### src/rtl/muldiv_pkg.sv
// muldiv_pkg: shared definitions for the iterative multiply/divide sequencer.
//   - FSM state encoding
//   - operation codes driven on the op port
//   - default operand width and iteration counter width
package muldiv_pkg;

  localparam int unsigned MULDIV_WIDTH = 32;
  localparam int unsigned MULDIV_ITER  = MULDIV_WIDTH;
  localparam int unsigned MULDIV_CNT_W = $clog2(MULDIV_ITER);

  localparam logic OP_MULT = 1'b0;
  localparam logic OP_DIV  = 1'b1;

  typedef enum logic [2:0] {
    IDLE,
    MULT_ITER,
    DIV_ITER,
    FINISH,
    FINISH_Z
  } state_e;

endpackage

### src/rtl/muldiv_datapath.sv
// muldiv_datapath: arithmetic core of the multiply/divide sequencer.
// Holds the shift registers and performs one radix-2 Booth step (MULT) or one
// restoring-division step on magnitudes (DIV) per i_step. o_hi/o_lo present the
// result the registers would hold after the current step, already sign-fixed for
// DIV, so the sequencer can register it on the final edge.
// Ports:
//   clk, reset_in    clock, synchronous active-high reset
//   i_load           capture op and operands (start accepted in IDLE)
//   i_step           perform one iteration
//   i_op             OP_MULT / OP_DIV
//   i_a, i_b         signed operands (multiplicand/dividend, multiplier/divisor)
//   o_b_zero         i_b is zero (combinational, used at the start edge)
//   o_hi, o_lo       post-step result (product halves or remainder/quotient)
module muldiv_datapath
  import muldiv_pkg::*;
#(
  parameter int unsigned WIDTH = MULDIV_WIDTH
) (
  input  logic             clk,
  input  logic             reset_in,
  input  logic             i_load,
  input  logic             i_step,
  input  logic             i_op,
  input  logic [WIDTH-1:0] i_a,
  input  logic [WIDTH-1:0] i_b,
  output logic             o_b_zero,
  output logic [WIDTH-1:0] o_hi,
  output logic [WIDTH-1:0] o_lo
);

  // MULT: {r_hi, r_lo, r_q1} is the 2*WIDTH+1 Booth accumulator, r_m the multiplicand.
  // DIV:  r_hi is the partial remainder, r_lo shifts dividend out / quotient in,
  //       r_m the divisor magnitude.
  logic             r_op;
  logic [WIDTH-1:0] r_hi;
  logic [WIDTH-1:0] r_lo;
  logic             r_q1;
  logic [WIDTH-1:0] r_m;
  logic             r_neg_q;
  logic             r_neg_r;

  logic             w_a_neg;
  logic             w_b_neg;
  logic [WIDTH-1:0] w_a_mag;
  logic [WIDTH-1:0] w_b_mag;

  logic [WIDTH:0]   w_sum;
  logic [WIDTH-1:0] w_mul_hi;
  logic [WIDTH-1:0] w_mul_lo;

  logic [WIDTH:0]   w_shift;
  logic             w_ge;
  logic [WIDTH-1:0] w_sub;
  logic [WIDTH-1:0] w_div_rem;
  logic [WIDTH-1:0] w_div_quo;

  assign o_b_zero = (i_b == '0);
  assign w_a_neg  = i_a[WIDTH-1];
  assign w_b_neg  = i_b[WIDTH-1];
  // The most negative value maps onto itself, which is its correct unsigned magnitude.
  assign w_a_mag  = w_a_neg ? (~i_a + 1'b1) : i_a;
  assign w_b_mag  = w_b_neg ? (~i_b + 1'b1) : i_b;

  // Booth step: add/subtract on a sign-extended high half so the shifted-in sign
  // bit is correct even when the add overflows WIDTH bits.
  always_comb begin
    w_sum = {r_hi[WIDTH-1], r_hi};
    case ({r_lo[0], r_q1})
      2'b01:   w_sum = {r_hi[WIDTH-1], r_hi} + {r_m[WIDTH-1], r_m};
      2'b10:   w_sum = {r_hi[WIDTH-1], r_hi} - {r_m[WIDTH-1], r_m};
      default: w_sum = {r_hi[WIDTH-1], r_hi};
    endcase
  end

  assign w_mul_hi = w_sum[WIDTH:1];
  assign w_mul_lo = {w_sum[0], r_lo[WIDTH-1:1]};

  // Restoring step. The remainder stays below the divisor, so the trial difference
  // always fits WIDTH bits when it is kept.
  assign w_shift   = {r_hi, r_lo[WIDTH-1]};
  assign w_ge      = (w_shift >= {1'b0, r_m});
  assign w_sub     = w_shift[WIDTH-1:0] - r_m;
  assign w_div_rem = w_ge ? w_sub : w_shift[WIDTH-1:0];
  assign w_div_quo = {r_lo[WIDTH-2:0], w_ge};

  // Quotient truncates toward zero; remainder follows the dividend's sign.
  always_comb begin
    if (r_op == OP_DIV) begin
      o_hi = r_neg_r ? (~w_div_rem + 1'b1) : w_div_rem;
      o_lo = r_neg_q ? (~w_div_quo + 1'b1) : w_div_quo;
    end else begin
      o_hi = w_mul_hi;
      o_lo = w_mul_lo;
    end
  end

  always_ff @(posedge clk) begin
    if (reset_in) begin
      r_op    <= OP_MULT;
      r_hi    <= '0;
      r_lo    <= '0;
      r_q1    <= 1'b0;
      r_m     <= '0;
      r_neg_q <= 1'b0;
      r_neg_r <= 1'b0;
    end else if (i_load) begin
      r_op <= i_op;
      r_hi <= '0;
      r_q1 <= 1'b0;
      if (i_op == OP_DIV) begin
        r_lo    <= w_a_mag;
        r_m     <= w_b_mag;
        r_neg_q <= w_a_neg ^ w_b_neg;
        r_neg_r <= w_a_neg;
      end else begin
        r_lo    <= i_b;
        r_m     <= i_a;
        r_neg_q <= 1'b0;
        r_neg_r <= 1'b0;
      end
    end else if (i_step) begin
      if (r_op == OP_DIV) begin
        r_hi <= w_div_rem;
        r_lo <= w_div_quo;
      end else begin
        r_hi <= w_mul_hi;
        r_lo <= w_mul_lo;
        r_q1 <= r_lo[0];
      end
    end
  end

endmodule

### src/rtl/muldiv_sequencer.sv
// muldiv_sequencer: iterative signed MULT/DIV unit for the multicycle datapath.
// The control unit pulses start in IDLE and waits for done; results appear on
// hi_out/lo_out with one-cycle HI/LO write strobes. Divide-by-zero completes one
// cycle after start with done and div_zero and no strobes.
// Optional build macro: MULDIV_ABORT_EN adds the abort input, which cancels an
// iteration in progress without writing results.
// Ports:
//   clk, reset_in        clock, synchronous active-high reset
//   abort                (MULDIV_ABORT_EN only) cancel MULT_ITER/DIV_ITER
//   start, op            request and operation (OP_MULT / OP_DIV)
//   a_in, b_in           signed operands
//   busy, done, div_zero status to the control unit
//   hi_out, lo_out       product halves, or remainder / quotient
//   HI_reg_w, LO_reg_w   HI/LO register write strobes
module muldiv_sequencer
  import muldiv_pkg::*;
#(
  parameter int unsigned WIDTH = MULDIV_WIDTH
) (
  input  logic             clk,
  input  logic             reset_in,
`ifdef MULDIV_ABORT_EN
  input  logic             abort,
`endif
  input  logic             start,
  input  logic             op,
  input  logic [WIDTH-1:0] a_in,
  input  logic [WIDTH-1:0] b_in,
  output logic             busy,
  output logic             done,
  output logic             div_zero,
  output logic [WIDTH-1:0] hi_out,
  output logic [WIDTH-1:0] lo_out,
  output logic             HI_reg_w,
  output logic             LO_reg_w
);

  localparam int unsigned ITER = WIDTH;
  localparam int unsigned CntW = $clog2(ITER);
  localparam logic [CntW-1:0] CntLast = CntW'(ITER - 1);

  state_e           r_state, w_state_d;
  logic [CntW-1:0]  r_cnt, w_cnt_d;
  logic             r_zero, w_zero_d;
  logic             r_busy, w_busy_d;
  logic             r_done, w_done_d;
  logic             r_dz, w_dz_d;
  logic             r_wr, w_wr_d;
  logic [WIDTH-1:0] r_hi, w_hi_d;
  logic [WIDTH-1:0] r_lo, w_lo_d;

  logic             w_load;
  logic             w_step;
  logic             w_abort;
  logic             w_b_zero;
  logic [WIDTH-1:0] w_res_hi;
  logic [WIDTH-1:0] w_res_lo;

`ifdef MULDIV_ABORT_EN
  assign w_abort = abort;
`else
  assign w_abort = 1'b0;
`endif

  muldiv_datapath #(
    .WIDTH (WIDTH)
  ) u_datapath (
    .clk      (clk),
    .reset_in (reset_in),
    .i_load   (w_load),
    .i_step   (w_step),
    .i_op     (op),
    .i_a      (a_in),
    .i_b      (b_in),
    .o_b_zero (w_b_zero),
    .o_hi     (w_res_hi),
    .o_lo     (w_res_lo)
  );

  always_comb begin
    w_state_d = r_state;
    w_cnt_d   = r_cnt;
    w_zero_d  = r_zero;
    w_busy_d  = 1'b0;
    w_done_d  = 1'b0;
    w_dz_d    = 1'b0;
    w_wr_d    = 1'b0;
    w_hi_d    = r_hi;
    w_lo_d    = r_lo;
    w_load    = 1'b0;
    w_step    = 1'b0;
    case (r_state)
      IDLE: begin
        if (start) begin
          w_load    = 1'b1;
          w_cnt_d   = '0;
          w_busy_d  = 1'b1;
          // A zero divisor still spends one cycle in DIV_ITER so that FINISH_Z
          // (and its registered done pulse) lands one edge after the start edge.
          w_zero_d  = (op == OP_DIV) && w_b_zero;
          w_state_d = (op == OP_DIV) ? DIV_ITER : MULT_ITER;
        end
      end
      MULT_ITER, DIV_ITER: begin
        if (w_abort) begin
          w_state_d = IDLE;
          w_zero_d  = 1'b0;
        end else if (r_zero) begin
          w_state_d = FINISH_Z;
          w_zero_d  = 1'b0;
          w_done_d  = 1'b1;
          w_dz_d    = 1'b1;
        end else begin
          w_step  = 1'b1;
          w_cnt_d = r_cnt + 1'b1;
          if (r_cnt == CntLast) begin
            w_state_d = FINISH;
            w_done_d  = 1'b1;
            w_wr_d    = 1'b1;
            w_hi_d    = w_res_hi;
            w_lo_d    = w_res_lo;
          end else begin
            w_busy_d = 1'b1;
          end
        end
      end
      FINISH, FINISH_Z: w_state_d = IDLE;
      default:          w_state_d = IDLE;
    endcase
  end

  always_ff @(posedge clk) begin
    if (reset_in) begin
      r_state <= IDLE;
      r_cnt   <= '0;
      r_zero  <= 1'b0;
      r_busy  <= 1'b0;
      r_done  <= 1'b0;
      r_dz    <= 1'b0;
      r_wr    <= 1'b0;
      r_hi    <= '0;
      r_lo    <= '0;
    end else begin
      r_state <= w_state_d;
      r_cnt   <= w_cnt_d;
      r_zero  <= w_zero_d;
      r_busy  <= w_busy_d;
      r_done  <= w_done_d;
      r_dz    <= w_dz_d;
      r_wr    <= w_wr_d;
      r_hi    <= w_hi_d;
      r_lo    <= w_lo_d;
    end
  end

  assign busy     = r_busy;
  assign done     = r_done;
  assign div_zero = r_dz;
  assign hi_out   = r_hi;
  assign lo_out   = r_lo;
  assign HI_reg_w = r_wr;
  assign LO_reg_w = r_wr;

endmodule

### config.mk
export PLATFORM = asap7
export DESIGN_NAME = muldiv_sequencer
export DESIGN_NICKNAME = d
export VERILOG_FILES = /design/src/rtl/muldiv_pkg.sv /design/src/rtl/muldiv_datapath.sv /design/src/rtl/muldiv_sequencer.sv
export SDC_FILE = /design/constraint.sdc
export NUM_CORES = 1
export LEC_CHECK = 0
export ABC_CLOCK_PERIOD_IN_PS = 1171
export BUFFER_PORTS_ARGS = -buffer_cell BUFx2_ASAP7_75t_R
export CORE_UTILIZATION = 40
export CORNER = WC
export CTS_CLUSTER_SIZE = 40
export DETAILED_ROUTE_END_ITERATION = 16
export HOLD_SLACK_MARGIN = 6.0
export PLACE_DENSITY_LB_ADDON = 0.1
export SYNTH_ARGS = -nofsm -noshare
export SYNTH_HDL_FRONTEND = slang
export SYNTH_SLANG_ARGS = --single-unit
export TNS_END_PERCENT = 1
### constraint.sdc
# times in ps, capacitances in fF
create_clock -name clk -period 1171 [get_ports clk]
set_clock_uncertainty 10 [all_clocks]
set_input_delay 117.1 -clock clk [delete_from_list [all_inputs] [get_ports clk]]
set_output_delay 117.1 -clock clk [all_outputs]
set_load 3 [all_outputs]
### asap7_excerpts/config.mk
# From asap7/config.mk (excerpt)
# The design's config.mk overrides what is set with ?=.
export DONT_USE_CELLS          = *x1p*_ASAP7* *xp*_ASAP7*
export DONT_USE_CELLS          += SDF* ICG*
export PLACE_DENSITY ?= 0.60
export MIN_ROUTING_LAYER       ?= M2
export MIN_CLK_ROUTING_LAYER   ?= M4
export MAX_ROUTING_LAYER       ?= M7
### asap7_excerpts/tech.lef
# From asap7/lef/asap7_tech_1x_201209.lef (excerpt)
LAYER M1
  TYPE ROUTING ;
  DIRECTION VERTICAL ;
  PITCH 0.036 ;
  WIDTH 0.018 ;
END M1
LAYER M2
  TYPE ROUTING ;
  DIRECTION HORIZONTAL ;
  WIDTH 0.018 ;
  PITCH 0.045 0.036 ;
END M2
LAYER M3
  TYPE ROUTING ;
  DIRECTION VERTICAL ;
  PITCH 0.036 ;
  WIDTH 0.018 ;
END M3
LAYER M4
  TYPE ROUTING ;
  DIRECTION HORIZONTAL ;
  PITCH 0.048 ;
  WIDTH 0.024 ;
END M4
LAYER M5
  TYPE ROUTING ;
  DIRECTION VERTICAL ;
  PITCH 0.048 ;
  WIDTH 0.024 ;
END M5
LAYER M6
  TYPE ROUTING ;
  DIRECTION HORIZONTAL ;
  PITCH 0.064 ;
  WIDTH 0.032 ;
END M6
LAYER M7
  TYPE ROUTING ;
  DIRECTION VERTICAL ;
  PITCH 0.064 ;
  WIDTH 0.032 ;
  TYPE ROUTING ;
  DIRECTION VERTICAL ;
END M7
# From asap7/lef/asap7sc7p5t_28_R_1x_220121a.lef (excerpt)
SITE asap7sc7p5t
  CLASS CORE ;
  SIZE 0.054 BY 0.270 ;
END asap7sc7p5t
### asap7_excerpts/setRC.tcl
# From asap7/setRC.tcl (excerpt)
# kohm/um and fF/um, for estimates until the routed wires are extracted.
set_layer_rc -layer M2 -resistance 4.62311E-02 -capacitance 1.84542E-01
set_layer_rc -layer M3 -resistance 3.63251E-02 -capacitance 1.53955E-01
set_layer_rc -layer M4 -resistance 2.03083E-02 -capacitance 1.89434E-01
set_layer_rc -layer M5 -resistance 1.93005E-02 -capacitance 1.71593E-01
set_layer_rc -layer M6 -resistance 1.18619E-02 -capacitance 1.76146E-01
set_layer_rc -layer M7 -resistance 1.25311E-02 -capacitance 1.47030E-01
set_wire_rc -signal -resistance 3.23151E-02 -capacitance 1.73323E-01
set_wire_rc -clock -resistance 5.13971E-02 -capacitance 1.44549E-01
### asap7_excerpts/cells.lib
/* Parts of the Liberty data used for synthesis and timing (excerpt, values as in the source).
   Cells: for some kinds of gate, the type with the most instances after synthesis of the first run.
   It also covers part of the worst setup path after layout of the first run. Some of that path's
   arcs have their delay table, with only the index points near the path's slews and loads. Units
   and nominal conditions, the same in each file, are given once. Everything else is left out. */
/* asap7/lib/NLDM/asap7sc7p5t_AO_RVT_SS_nldm_211120.lib.gz */
library (asap7sc7p5t_AO_RVT_SS_nldm_211120) {
  delay_model : table_lookup;
  capacitive_load_unit (1,ff);
  leakage_power_unit : "1pW";
  time_unit : "1ps";
  voltage_unit : "1V";
  nom_temperature : 100;
  nom_voltage : 0.63;
  operating_conditions (PVT_0P63V_100C) {
    process : 1;
    temperature : 100;
    voltage : 0.63;
  }
  lu_table_template (delay_template_7x7_x1) {
    variable_1 : input_net_transition;
    variable_2 : total_output_net_capacitance;
  }
  cell (AO21x1_ASAP7_75t_R) {
    area : 0.08748;
    leakage_power () {
      value : 1595.57;
    }
    pin (Y) {
      direction : output;
      function : "(A1 * A2) + (B)";
      timing () {
        related_pin : "A2";
        timing_sense : positive_unate;
        timing_type : combinational;
        cell_rise (delay_template_7x7_x1) {
          index_1 ("20, 40, 80");
          index_2 ("1.44, 2.88");
          values ( \
            "34.4322, 44.0687", \
            "40.0565, 49.6817", \
            "47.6701, 57.4692" \
          );
        }
      }
    }
    pin (A1) {
      direction : input;
      capacitance : 0.514506;
    }
    pin (A2) {
      direction : input;
      capacitance : 0.528252;
    }
    pin (B) {
      direction : input;
      capacitance : 0.529141;
    }
  }
}
/* asap7/lib/NLDM/asap7sc7p5t_INVBUF_RVT_SS_nldm_220122.lib.gz */
library (asap7sc7p5t_INVBUF_RVT_SS_nldm_211120) {
  lu_table_template (delay_template_7x7_x1) {
    variable_1 : input_net_transition;
    variable_2 : total_output_net_capacitance;
  }
  cell (BUFx2_ASAP7_75t_R) {
    area : 0.0729;
    leakage_power () {
      value : 1885.9;
    }
    pin (Y) {
      direction : output;
      function : "A";
      timing () {
        related_pin : "A";
        timing_sense : positive_unate;
        timing_type : combinational;
        cell_fall (delay_template_7x7_x1) {
          index_1 ("20, 40, 80");
          index_2 ("5.76, 11.52");
          values ( \
            "45.5072, 60.0092", \
            "52.5143, 66.8659", \
            "64.2226, 78.8034" \
          );
        }
      }
    }
    pin (A) {
      direction : input;
      capacitance : 0.5065;
    }
  }
  cell (INVx1_ASAP7_75t_R) {
    area : 0.04374;
    pin (Y) {
      direction : output;
      function : "!A";
      timing () {
        related_pin : "A";
        timing_sense : negative_unate;
        timing_type : combinational;
        cell_rise (delay_template_7x7_x1) {
          index_1 ("80, 160");
          index_2 ("1.44, 2.88, 5.76, 11.52");
          values ( \
            "36.0015, 49.924, 70.5385, 107.323", \
            "47.861, 67.3146, 96.2208, 137.845" \
          );
        }
      }
    }
    pin (A) {
      direction : input;
      capacitance : 0.578766;
    }
  }
}
/* asap7/lib/NLDM/asap7sc7p5t_OA_RVT_SS_nldm_211120.lib.gz */
library (asap7sc7p5t_OA_RVT_SS_nldm_211120) {
  lu_table_template (delay_template_7x7_x1) {
    variable_1 : input_net_transition;
    variable_2 : total_output_net_capacitance;
  }
  cell (OA21x2_ASAP7_75t_R) {
    area : 0.10206;
    pin (Y) {
      direction : output;
      function : "(A1 * B) + (A2 * B)";
      timing () {
        related_pin : "A2";
        timing_sense : positive_unate;
        timing_type : combinational;
        cell_rise (delay_template_7x7_x1) {
          index_1 ("20, 40");
          index_2 ("1.44, 2.88, 5.76, 11.52");
          values ( \
            "34.4244, 40.1702, 50.2731, 69.1992", \
            "40.7443, 46.4653, 56.5357, 75.4078" \
          );
        }
      }
    }
    pin (A1) {
      direction : input;
      capacitance : 0.513005;
    }
    pin (A2) {
      direction : input;
      capacitance : 0.542924;
    }
    pin (B) {
      direction : input;
      capacitance : 0.531608;
    }
  }
}
/* asap7/lib/NLDM/asap7sc7p5t_SIMPLE_RVT_SS_nldm_211120.lib.gz */
library (asap7sc7p5t_SIMPLE_RVT_SS_nldm_211120) {
  lu_table_template (delay_template_7x7_x1) {
    variable_1 : input_net_transition;
    variable_2 : total_output_net_capacitance;
  }
  cell (AND2x2_ASAP7_75t_R) {
    area : 0.08748;
    pin (Y) {
      direction : output;
      function : "(A * B)";
      timing () {
        related_pin : "B";
        timing_sense : positive_unate;
        timing_type : combinational;
        cell_rise (delay_template_7x7_x1) {
          index_1 ("80, 160");
          index_2 ("2.88, 5.76, 11.52");
          values ( \
            "54.1786, 64.3634, 83.3068", \
            "67.081, 77.093, 96.362" \
          );
        }
      }
    }
    pin (A) {
      direction : input;
      capacitance : 0.447496;
    }
    pin (B) {
      direction : input;
      capacitance : 0.490388;
    }
  }
  cell (NAND2x1_ASAP7_75t_R) {
    area : 0.08748;
    pin (Y) {
      direction : output;
      function : "(!A) + (!B)";
      timing () {
        related_pin : "A";
        timing_sense : negative_unate;
        timing_type : combinational;
        cell_rise (delay_template_7x7_x1) {
          index_1 ("40, 80");
          index_2 ("1.44, 2.88, 5.76, 11.52");
          values ( \
            "32.5429, 42.1174, 60.3528, 97.3364", \
            "44.0199, 56.3233, 75.6876, 112.783" \
          );
        }
      }
    }
    pin (A) {
      direction : input;
      capacitance : 0.924899;
    }
    pin (B) {
      direction : input;
      capacitance : 0.924444;
    }
  }
  cell (XNOR2x2_ASAP7_75t_R) {
    area : 0.16038;
    leakage_power () {
      value : 3279.96;
    }
    pin (Y) {
      direction : output;
      function : "(A * B) + (!A * !B)";
    }
    pin (A) {
      direction : input;
      capacitance : 0.902191;
    }
    pin (B) {
      direction : input;
      capacitance : 0.858791;
    }
  }
}
# Word level (Yosys, flattened, before mapping)
# Cells that the tools add are included.
# totals
register_bits,177
in_bits,68
out_inout_bits,69
word_cells,91
# classes
add_sub_neg,8
n_lt_le_gt_ge,1
eq_ne,8
mux,36
bitwise_logic,8
reduce_logical,14
# op_table
op,n
$mux W32,13
$add A32 B1 Y32 const B,4
$not A32 Y32,4
$pmux W33 S2,1
$add A32 B32 Y33,1
$ge A33 B32 Y1,1
$sub A32 B32 Y33,1
$logic_not A32 Y1,1
$sub A32 B32 Y32,1
$mux W1,12
$mux W5,2
$pmux W5 S2,1
$mux W3,3
$pmux W3 S2,1
$reduce_and A2 Y1,3
$reduce_and A3 Y1,2
$reduce_or A2 Y1,3
$add A5 B1 Y5 const B,1
$eq A5 B5 Y1 const B,1
$ne A2 B2 Y1 const B,2
$pmux W1 S2,2
$reduce_bool A2 Y1,2
$eq A3 B1 Y1 const B,1
$eq A3 B2 Y1 const B,1
9 further kinds,11

# Depth between registers and ports, before layout
# Gate-level depths: netlist of the first run.
# logic_depth
depth_word,6
depth_mapped,19
mapped_depth_nobuf,16

# By module
# A second synthesis of the first run with hierarchy kept.
# hier_totals
hier_cells,2760
area_unflattened_um2,319.666
# modules_own_cells
mod,n_inst,cells_per_inst,area_per_inst_um2,seq_area_each_um2
muldiv_datapath,1,2335,262.032,29.160
muldiv_sequencer,1,425,57.635,22.453

# Worst setup path before layout of the first run
# No wires, ideal clock.
# synth_timing
path_kind,input-to-reg
startpoint,input b_in[0]
endpoint,register u_datapath.r_m[31]
setup_time_ps,27.6
arrival_time_ps,999.2
required_time_ps,1133.4
slack_ps,134.2
path_stages,15
n_path_buf,1
cell_sequence,OR5x1 > OR2x2 > OR3x1 > OR3x1 > OR4x1 > OR4x1 > OR3x1 > OR4x1 > OR4x1 > OR5x1 > OR5x1 > INVx1 > AO221x1 > OA211x2 > BUFx2
# synth_via
elab_chain_cells,4
# synth_rtl
item,line_no,rtl
"start, declared",muldiv_sequencer.sv:28,"input logic [WIDTH-1:0] b_in,"
$not A32 Y32,muldiv_datapath.sv:62,assign w_b_mag = w_b_neg ? (~i_b + 1'b1) : i_b;
$add A32 B1 Y32,muldiv_datapath.sv:62,
$mux W32,muldiv_datapath.sv:62,
$mux W32,muldiv_datapath.sv:110,if (i_op == OP_DIV) begin
"end signal, assigned",muldiv_datapath.sv:112,r_m <= w_b_mag;
"end signal, assigned",muldiv_datapath.sv:117,r_m <= i_a;
"end, declared",muldiv_datapath.sv:38,logic [WIDTH-1:0] r_m;
# Every way passes these cells.
# A chain may end at the register's enable or synchronous reset.

# Worst setup path in the final report of the first run
# layout_timing
startpoint,register u_datapath.r_hi[16]
endpoint,register r_hi[28] (netlist: hi_out[28])
# layout_via
elab_chain_cells,6
elab_cells_between_ends,10
classes_between,add/sub: 4; order compare: 1; mux: 4; bitwise: 1
# layout_rtl
item,line_no,rtl
"start, declared",muldiv_datapath.sv:35,logic [WIDTH-1:0] r_hi;
"start signal, assigned",muldiv_datapath.sv:123,r_hi <= w_div_rem;
"start signal, assigned",muldiv_datapath.sv:126,r_hi <= w_mul_hi;
$sub A32 B32 Y32 or $ge A33 B32 Y1 (tied branches),"muldiv_datapath.sv:82, muldiv_datapath.sv:81",
$mux W32,muldiv_datapath.sv:83,assign w_div_rem = w_ge ? w_sub : w_shift[WIDTH-1:0];
$not A32 Y32,muldiv_datapath.sv:89,o_hi = r_neg_r ? (~w_div_rem + 1'b1) : w_div_rem;
$add A32 B1 Y32,muldiv_datapath.sv:89,
$mux W32,muldiv_datapath.sv:89,
$mux W32 (*),muldiv_datapath.sv:88,if (r_op == OP_DIV) begin
"end signal, assigned",muldiv_sequencer.sv:151,r_hi <= w_hi_d;
"end, declared",muldiv_sequencer.sv:49,"logic [WIDTH-1:0] r_hi, w_hi_d;"
# Every way passes the cells marked *; elsewhere a longest branch is shown, timed or not.

# Use of the excerpt's cells after synthesis of the first run
# synth_cell_usage
cell_type,n,total_area_um2
BUFx2,239,17.423
XNOR2x2,228,36.567
AO21x1,226,19.770
INVx1,180,7.873
AND2x2,172,15.047
OA21x2,138,14.084
NAND2x1,135,11.810
types not in the excerpt (31),1170,170.863
total,2488,293.437

# Worst setup path after layout of the first run, arc by arc
# Extracted parasitics: loads include the wires, and delays are computed at the effective capacitance, not at the whole load.
# layout_path_start
path_kind,reg-to-reg
launch_clk_at_ps,120.3
# layout_path_arcs
cell_type,pins,edge_in_out,input_wire_delay_ps,input_slew_ps,load_fF,cell_delay_ps
DFFHQNx1,CLK to QN,rise to fall,0.0,21.5,7.39,123.8
INVx1,A to Y,fall to rise,0.5,100.2,4.54,67.3
AND2x2,B to Y,rise to rise,0.2,89.4,3.08,56.3
MAJx2,C to Y,rise to rise,0.2,32.3,2.14,43.4
AO21x1,A2 to Y,rise to rise,0.3,26.3,1.80,38.6
AO221x1,B1 to Y,rise to rise,0.1,33.1,2.12,52.9
AOI221x1,A2 to Y,rise to fall,0.5,40.9,1.16,34.8
BUFx2,A to Y,fall to fall,0.1,52.3,10.72,67.1
NAND2x1,A to Y,fall to rise,2.5,65.4,5.06,65.3
AND4x1,D to Y,rise to rise,0.2,90.4,1.44,62.9
OA21x2,A2 to Y,rise to rise,0.2,34.2,8.14,61.8
AND4x1,A to Y,rise to rise,1.7,67.9,11.79,129.1
AND4x1,A to Y,rise to rise,5.7,186.4,2.86,93.7
OA211x2,A2 to Y,rise to rise,0.3,55.9,0.58,48.1
OA21x2,A2 to Y,rise to rise,0.0,20.8,1.07,33.2
OA31x2,A3 to Y,rise to rise,0.1,20.9,0.57,37.3
# layout_path_end
arrival_time_ps,1148.4
required_time_ps,1257.2
slack_ps,108.8

==> out/qor.yml, run 1 <==
clocking:
  clkSlewWorstSetupHoldPaths_ps: 24
  post-cts-setup-buffer-count: 0
  cts_inserted_buffers: 17
  cts_buffer_depth: 2
  postCtsHoldBufs: 0
  cts_resized: 0
  insertion_delay_ps: 123
  htree_num_levels: 4
  cts_tree: "built"
  cts_sinks: 177
  ctsRootBufferMaster: "BUFx8"
critical_path:
  slowest_stage: "AND4x1"
  critPathMostFrequentCell: "AND4x1"
  worstPathCellList: "INVx1 > AND2x2 > MAJx2 > AO21x1 > AO221x1 > AOI221x1 > BUFx2 > NAND2x1 > AND4x1 > OA21x2 > AND4x1 > AND4x1 > OA211x2 > OA21x2 > OA31x2"
  worstReg2RegStart: "u_datapath.r_hi[16]"
  cpPeakStageDelay_ps: 129
  setup.worst_path.start_class: "flip-flop"
  arrival_ps: 1148
  worstPathRequired_ps: 1257
  timing_worst_setup_path_type: "flip-flop to flip-flop"
  ff2ff_path_depth: 15
  crit_fanout: 15
  critPathCaptureType: "flip-flop"
  r2r_setup_slack_ps: 109
  r2r_end: "hi_out[28]"
synthesis:
  async_flop_share_pct: 0
  syn_nets: 2558
  syn_inst: 2488
  synth-main-ff-cell: "DFFHQNx1"
  yosysWarningCount: 1
  seq_area_frac_synth_pct: 17.59
  syn_avg_cell_area_um2: 0.1179
  synth_area_leaders: "DFFHQNx1 (18%), XNOR2x2 (12%), AO21x1 (6.7%)"
  ys_seq_elements: 177
  synth_area_um2: 293.4
  yosysTopAreaCell: "DFFHQNx1"
  synth_cell_types: 38
  synth_top_area_share_pct: 17.59
pwr:
  p_leak_uw: 3.771
  total_power_uw: 2067
  power_density_mw_per_mm2: 6738
  ir_drop_mv: 2.513
place:
  dp_worst_setup_slack_ps: 70.96
  io_buffers: 136
  place_hpwl_mm: 7.278
  gp_congestion: 0.6148
  dpl.cell_count: 2710
timing:
  finalCriticalPeriod_ps: 1062
  hold-worst-slack_ps: 43.29
  rsz0062_at_grt: "no"
  hold_viol: 0
  fin_crit_sh_pct: 90.71
  max_freq_mhz: 941.4
  tightest_slew_ps: 282.2
  slew_viol_final: 0
  finalSetupViolCount: 0
  fin_ws_ps: 108.8
  tns_ps: 0
  slew_headroom_pct: 11.83
detailed_routing:
  wl_per_cell_um: 3.386
  dr.pass1.iters: 4
  viasPerCell: 8.850
  wl_mm: 9.284
  drt_iter0_drc: 571
  route.detailed.drc: 0
  drtAntennaViolNets: 0
  vias: 24270
floorplan:
  die_w_um: 29.08
  die_area_um2: 845.9
  start_util_pct: 40.17
  placementRows: 100
  die_y_um: 29.08
  design.core.area_um2: 730.5
  boundaryPins: 137
hold_path:
  hp-class: "input port to flip-flop"
  hold_start: "a_in[8]"
  holdPathStages: 4
  whs_endpoint: "u_datapath.r_m[8]"
finish:
  fin_nets: 2548
  layout-drive-gt1-share_pct: 44.92
  n_antenna_cell: 0
  n_fill_cell: 3779
  final_cell_mix: "XNOR2x2 (228), AO21x1 (225), BUFx2 (201)"
  areaGrowthSynthToFinish_pct: 4.551
  instances_no_fill: 2742
  final_common_cell: "XNOR2x2"
global_routing:
  grt_pass1_wl_mm: 13.14
  grt_pass1_vias: 20640
  track_usage_pct: 12.67
  grt_start_max_net_pins: 65
  overflow: 0
outcome:
  status: "completed"
run:
  cap_viol_max_count: 0
report_power, final:
group / total, uW / switching [uW] / internal [uW]
registers: 261 / 65.5 / 195
clock network: 155 / 65.2 / 89.8
logic: 1650 / 842 / 806
per-stage QoR:
step / util, % / cell area [um^2]
after global routing: 42.00 / 306.8
after CTS: 42.00 / 306.8
final: 42.00 / 306.8
after detailed placement: 40.96 / 299.2
after floorplan: - / 293.4
after global placement: 40.96 / 299.2
cell type report:
class | count | area [um^2] | area share [%]
flip-flops and latches | 177 | 51.69 | 16.85
inverters | 180 | 7.975 | 2.600
clock inverters | 8 | 1.502 | 0.4895
clock buffers | 24 | 6.124 | 1.996
repair buffers | 210 | 15.64 | 5.099
multi-input cells | 1892 | 216.5 | 70.58
well taps | 251 | 7.319 | 2.386
synthesized netlist by cell type, types with 15 or more instances:
cell type	count
XOR2x2	45
AND4x1	49
DFFHQNx1	177
NAND2x1	135
AO32x1	39
OA21x2	138
MAJx2	30
AO22x1	23
AO221x1	44
NOR3x1	15
AOI211x1	51
INVx1	180
OR2x2	59
NOR2x1	75
OA31x2	17
AND3x1	99
XNOR2x2	228
AO21x1	226
AND2x2	172
AOI21x1	55
OA211x2	151
OR4x1	23
OAI21x1	53
BUFx2	239
OR3x1	79
cell families (layout without fill, tap and decap cells):
kind of cell	Yosys count	count (layout)	share of synthesized area (%)
adder cells (fa/ha/maj)	32	32	1.481
buffers and inverters	419	422	8.621
flip-flops	177	177	17.59
AO/OA/AOI/OAI	844	844	33.95
XOR/XNOR	273	273	14.92
AND/OR/NAND/NOR	743	743	23.44
worst max-delay path by stage:
stage | startpoint | endpoint | slack (ps) | depth (start not counted)
after global placement | b_in[0] | u_datapath.r_m[31] | 75 | 15
after floorplan | b_in[0] | u_datapath.r_m[31] | 134 | 15
after detailed placement | b_in[0] | r_zero | 71 | 15
final | u_datapath.r_hi[16] | hi_out[28] | 109 | 15
after global routing | u_datapath.r_hi[16] | hi_out[28] | 82 | 15
after CTS | u_datapath.r_m[1] | hi_out[20] | 124 | 15
metal layers:
| layer | share of wire [%] | wire length, um | GRT usage [%] |
|---|---|---|---|
| M2 | 41 | 3825 | 31.16 |
| M6 | 0 | 0 | 0 |
| M7 | 0 | 0 | 0 |
| M4 | 9.4 | 872 | 3.255 |
| M5 | 2.1 | 197 | 2.373 |
| M3 | 47 | 4388 | 24.88 |
worst max-delay path: cells and delay by family (launching register included):
kind	cells	cell delay, ps
flip-flops	1	124
buffers and inverters	2	134
adder cells (fa/ha/maj)	1	43
AO/OA/AOI/OAI	7	307
AND/OR/NAND/NOR	5	407
flip-flops by register name (all words and copies together) (netlist names):
signal and flops:
u_datapath.r_hi 32, HI_reg_w 1, r_cnt 5, done 1, u_datapath.r_op 1, u_datapath.r_lo 32
lo_out 32, div_zero 1, hi_out 32, u_datapath.r_q1 1, r_state 3, busy 1
u_datapath.r_neg_r 1, r_zero 1, u_datapath.r_neg_q 1, u_datapath.r_m 32
(Power assumes the default switching activity.)
==> inputs of run 2 (changes only) <==
- BUFFER_PORTS_ARGS: -buffer_cell BUFx2_ASAP7_75t_R -> -buffer_cell BUFx4_ASAP7_75t_R
==> run 2 against run 1 <==
  * Combinational power about the same
  * Sequential share of layout area down 0.22 points
  * Cell count down 0.44%
  * Fmax down 0.99%
  * Critical path type unchanged
  * Critical endpoint unchanged
  * Largest cell class unchanged
  * Largest power group unchanged
==> out/qor.yml, run 2 (same netlist as run 1, synthesis figures left out) <==
finish:
  fin_util_pct: 42.57  # +0.57 points
  n_fill_cell: 3813  # +0.90%
  layout-drive-gt1-share_pct: 44.66  # -0.27 points
  n_antenna_cell: 0  # unchanged
  final_common_cell: "XNOR2x2"
  areaGrowthSynthToFinish_pct: 5.962
  final_cell_mix: "XNOR2x2 (228), AO21x1 (225), INVx1 (176)"
  fin_nets: 2536  # -0.47%
global_routing:
  busiest_layer: "M2"
  grt_util_m4_pct: 2.928  # -0.33 points
  grt_start_max_net_pins: 57  # -12%
  track_usage_pct: 12.55  # -0.12 points
  use_m2_pct: 30.85  # -0.31 points
  grt_pass1_wl_mm: 13.03  # -0.84%
  grt_pass1_vias: 20420  # -1.1%
  overflow: 0  # unchanged
  grtUsagem3_pct: 24.75  # -0.12 points
detailed_routing:
  wl_mm: 9.197  # -0.94%
  route.detailed.drc: 0  # unchanged
  wl_per_cell_um: 3.369  # -0.50%
  routedLengthm2_mm: 3.801  # -0.63%
  viasPerCell: 8.846  # about the same
  drt_iter0_drc: 523  # -8.4%
  dr.pass1.iters: 6  # +2
  vias: 24150  # -0.48%
  drtAntennaViolNets: 0  # unchanged
  dr_wl_m4_um: 839  # -3.8%
  wl_m3_mm: 4.364  # -0.55%
floorplan:
  die_w_um: 29.08  # unchanged
  die_area_um2: 845.9  # unchanged
  boundaryPins: 137  # unchanged
  design.core.area_um2: 730.5  # unchanged
  start_util_pct: 40.17  # unchanged
  placementRows: 100  # unchanged
  die_y_um: 29.08  # unchanged
place:
  place_hpwl_mm: 7.197  # -1.1%
  gp_congestion: 0.6235  # +1.4%
  dp_worst_setup_slack_ps: 66.91  # -4.052 ps
  io_buffers: 136  # unchanged
critical_path:
  crit_fanout: 11  # -4
  timing_worst_setup_path_type: "flip-flop to flip-flop"
  slowest_stage: "DFFHQNx1"
  cpPeakStageDelay_ps: 136  # +7 ps
  setup.worst_path.start_class: "flip-flop"
  arrival_ps: 1158  # +9 ps
  critPathCaptureType: "flip-flop"
  worstPathCellList: "XNOR2x2 > AND4x1 > OA31x2 > OA21x2 > OAI21x1 > AO21x1 > NAND2x1 > AND4x1 > OA21x2 > AND4x1 > AND4x1 > OA211x2 > OA21x2 > OA31x2"
  critPathMostFrequentCell: "AND4x1"
  worstReg2RegStart: "u_datapath.r_hi[3]"
  worstSetupStartpoint: "u_datapath.r_hi[3]"
  worstPathRequired_ps: 1256  # about the same
clocking:
  cts_tree: "built"
  htree_num_levels: 4  # unchanged
  clkSlewWorstSetupHoldPaths_ps: 22  # -2 ps
  cts_inserted_buffers: 17  # unchanged
  ctsRootBufferMaster: "BUFx8"
  post-cts-setup-buffer-count: 0  # unchanged
  cts_buffer_depth: 2  # unchanged
  cts_resized: 0  # unchanged
  postCtsHoldBufs: 0  # unchanged
  cts_sinks: 177  # unchanged
  insertion_delay_ps: 123  # about the same
timing:
  hold_viol: 0  # unchanged
  tightest_slew_ps: 305.4  # +23.26 ps
  slew_headroom_pct: 4.558  # -7.3 points
  fin_ws_ps: 98.19  # -10.59 ps
  slew_viol_final: 0  # unchanged
  fin_crit_sh_pct: 91.61  # +0.90 points
  finalSetupViolCount: 0  # unchanged
  max_freq_mhz: 932.1  # -0.99%
  finalCriticalPeriod_ps: 1073  # +10.59 ps
  rsz0062_at_grt: "no"
  tns_ps: 0  # unchanged
pwr:
  power_density_mw_per_mm2: 6630  # -1.6%
  p_leak_uw: 3.937  # +4.4%
  total_power_uw: 2062  # -0.27%
  ir_drop_mv: 2.788  # +11%
run:
  cap_viol_max_count: 0  # unchanged
hold_path:
  hold_start: "reset_in"
  hp-class: "input port to flip-flop"
outcome:
  status: "completed"
-- run 2: changes by cell type in the layout (fill, tap and decap cells not counted), sizes merged --
cell	previous run	this run
INV	185	186
CKINVDC	3	8
BUF	234	216
-- run 2: critical path: cells and delay by family (launching register included) --
| kind | cells | cell delay (ps) |
|---|---|---|
| flops | 1 | 136 |
| simple gates | 5 | 421 |
| xor+xnor | 1 | 73 |
| compound gates | 8 | 392 |
-- run 2: stage by stage --
step / hold WS [ps] / instance area [um^2] / instances
after CTS: 41.16 / 310.9 / 2730
after detailed placement: 76.12 / 302.3 / 2698
after global routing: 45.10 / 310.9 / 2730
after floorplan: 72.09 / 293.4 / 2488
after global placement: 76.09 / 302.3 / 2698
final: 48.05 / 310.9 / 2730
-- run 2: final cells by class --
class	instances	area, um^2	area share, %
clock inverter	14	3.281	1.055
clock buffer	18	5.380	1.730
inverter	180	7.975	2.565
timing repair buffer	198	18.75	6.030
sequential	177	51.69	16.62
multi-input combinational	1892	216.5	69.64
tap	251	7.319	2.354
-- run 2: worst paths after layout --
kind / slack (ps) / endpoint / cells past startpoint
worst max register to register: 98 / hi_out[28] / 14
worst min-delay path: 48 / lo_out[30] / 2
worst min register to register: 76 / lo_out[24] / 1
worst max-delay path: 98 / hi_out[28] / 14
-- run 2: per-layer routing --
layer  vias up  part of all wire (%)
M1        8781                     -
M2       13670                    41
M3        1550                    47
M4         137                   9.1
M5           4                   1.9
M6           4                     0
M7           -                  0.20
-- run 2: report_power, final --
part           switching [uW]  internal [uW]  total (uW)
sequential               69.5            194         264
clock                    72.2           84.9         157
combinational             830            806        1640
total                     972           1090        2060
==> inputs of run 3 (changes only) <==
- ABC_AREA: default -> 1
- CAP_MARGIN: default -> 30
==> run 3 against run 2 <==
  * Cell count grew 22%
  * Worst hold slack worse by 29 ps
  * Sequential share of layout area down 1.6 points
  * First-iteration DRC count is 11% lower
  * Die area rose by 11%
  * Setup slack better by 27 ps
  * Register-to-register slack better by 27 ps
  * Critical path depth rose by 7
  * Wire length up 10%
  * Design area increased by 11%
  * Synthesized cell count grew 23%
  * Critical path type unchanged
  * Core utilization shrank 0.099 points
==> out/qor.yml, run 3 <==
timing:
  tns_ps: 0  # unchanged
  tightest_slew_ps: 283.8  # -21.63 ps
  rsz0062_at_grt: "no"
  hold_viol: 0  # unchanged
  slew_headroom_pct: 11.32  # +6.8 points
  slew_viol_final: 0  # unchanged
  finalCriticalPeriod_ps: 1046  # -26.68 ps
  finalSetupViolCount: 0  # unchanged
  max_freq_mhz: 955.9  # +2.6%
  fin_crit_sh_pct: 89.34  # -2.3 points
critical_path:
  crit_family: "simple AND/OR/NAND/NOR gates"
  arrival_ps: 1132  # -26 ps
  critPathCaptureType: "flip-flop"
  timing_worst_setup_path_type: "flip-flop to flip-flop"
  slowest_stage: "DFFHQNx1"
  path_buf_inv: 4  # +4
  critPathMostFrequentCell: "AOI21x1"
  setup.worst_path.start_class: "flip-flop"
  worstPathCellList: "INVx1 > NOR2x1 > AOI21x1 > INVx1 > AOI21x1 > OAI21x1 > AOI21x1 > NOR2x2 > NOR2x2 > BUFx6f > NAND2x1 > NAND2x2 > INVx2 > NAND2x1 > NOR2x1 > NAND2x1 > OAI21x1 > AND2x2 > AOI21x1 > OAI21x1 > AOI21x1"
  crit_fanout: 27  # +16
  worstPathRequired_ps: 1257  # about the same
  cpPeakStageDelay_ps: 116  # -20 ps
detailed_routing:
  vias: 26250  # +8.7%
  viasPerCell: 7.886  # -11%
  drt_iter0_drc: 466  # -11%
  wl_mm: 10.13  # +10%
  dr.pass1.iters: 4  # -2
  wl_per_cell_um: 3.044  # -9.6%
  drtAntennaViolNets: 0  # unchanged
  dr_wl_m4_um: 730  # -13%
  wl_m3_mm: 5.472  # +25%
  routedLengthm2_mm: 3.719  # -2.2%
  route.detailed.drc: 0  # unchanged
clocking:
  cts_tree: "built"
  postCtsHoldBufs: 0  # unchanged
  cts_inserted_buffers: 17  # unchanged
  htree_num_levels: 4  # unchanged
  post-cts-setup-buffer-count: 0  # unchanged
  cts_sinks: 177  # unchanged
  cts_resized: 0  # unchanged
  clkSlewWorstSetupHoldPaths_ps: 23  # about the same
  insertion_delay_ps: 123  # about the same
  ctsRootBufferMaster: "BUFx8"
  cts_buffer_depth: 2  # unchanged
finish:
  final_cell_mix: "INVx1 (403), NAND2x1 (352), NOR2x1 (306)"
  n_antenna_cell: 0  # unchanged
  areaGrowthSynthToFinish_pct: 4.934
  fin_nets: 3123  # +23%
  layout-drive-gt1-share_pct: 23.30  # -21 points
  final_common_cell: "INVx1"
synthesis:
  async_flop_share_pct: 0  # unchanged
  syn_nets: 3133  # +22%
  syn_avg_cell_area_um2: 0.1070  # -9.3%
  synth_common_cells: "INVx1 (413), NAND2x1 (352), NOR2x1 (306)"
  synth_area_um2: 327.8  # +12%
  yosysTopAreaCell: "DFFHQNx1"
  synth-main-ff-cell: "DFFHQNx1"
  synth_top_area_share_pct: 15.75  # -1.8 points
  yosysWarningCount: 1  # unchanged
  seq_area_frac_synth_pct: 15.75  # -1.8 points
  yosysMostFrequentCell: "INVx1"
  synth_cell_types: 43  # +13%
  ys_seq_elements: 177  # unchanged
  syn_inst: 3063  # +23%
  synth_area_leaders: "DFFHQNx1 (16%), NAND2x1 (9.4%), AOI21x1 (9.2%)"
floorplan:
  design.core.area_um2: 809.8  # +11%
  boundaryPins: 137  # unchanged
  die_area_um2: 937.9  # +11%
  die_y_um: 30.63  # +5.3%
  placementRows: 105  # +5.0%
  start_util_pct: 40.47  # +0.30 points
  die_w_um: 30.63  # +5.3%
place:
  place_hpwl_mm: 8.420  # +17%
  io_buffers: 136  # unchanged
  gp_congestion: 0.6373  # +2.2%
global_routing:
  grt_pass1_vias: 23650  # +16%
  overflow: 0  # unchanged
  grt_start_max_net_pins: 69  # +21%
  track_usage_pct: 12.92  # +0.37 points
  grt_pass1_wl_mm: 14.60  # +12%
hold_path:
  hp-class: "input port to flip-flop"
run:
  cap_viol_max_count: 0  # unchanged
outcome:
  status: "completed"
## run 3: cell families (layout without fill, tap and decap cells)
| group | Yosys count | after routing | synth area share (%) |
|---|---|---|---|
| DFF | 177 | 177 | 15.75 |
| adders and majority gates | 12 | 12 | 0.5249 |
| AOI/OAI and AO/OA | 1037 | 1037 | 35.00 |
| xor gates and xnor gates | 149 | 149 | 7.313 |
| and+or+nand+nor | 1044 | 1044 | 30.25 |
| buffers and inverters | 644 | 646 | 11.16 |
## run 3: metal layers
layer | part of all wire, % | track usage [%]
M4 | 7.2 | 3.015
M6 | 0 | 0
M3 | 54 | 29.47
M5 | 2.1 | 2.143
M2 | 37 | 27.31
M7 | 0 | 0
## run 3: final cells by class
cell class	instances	area [um^2]
Clock buffer	24	6.444
Clock inverter	7	1.181
Fill cell	4398	465.9
Inverter	430	19.32
Multi-Input combinational cell	2242	239.6
Sequential cell	177	51.64
Tap cell	263	7.669
Timing Repair Buffer	185	18.11
## run 3: final timing paths
check	startpoint	end	slack, ps	cells after the start
setup / recovery	u_datapath.r_m[16]	hi_out[23]	125	21
setup reg to reg	u_datapath.r_m[16]	hi_out[23]	125	21
hold reg to reg	lo_out[4]	lo_out[4]	77	1
hold / removal	reset_in	u_datapath.r_lo[3]	19	2
## run 3: stage by stage
step	util, %	cell area [um^2]	setup slack [ps]	std cells	hold slack, ps
after floorplan	-	327.8	340.5	3063	71.67
after global placement	41.47	335.9	154.5	3296	74.12
after detailed placement	41.47	335.9	145.8	3296	77.38
after CTS	42.41	343.5	140.4	3327	12.16
after global routing	42.47	343.9	93.38	3328	12.36
final	42.47	343.9	124.9	3328	19.25
Power of run 3 is not shown: default switching activity piles up to over one toggle a cycle in this logic, so the estimate is an artifact.
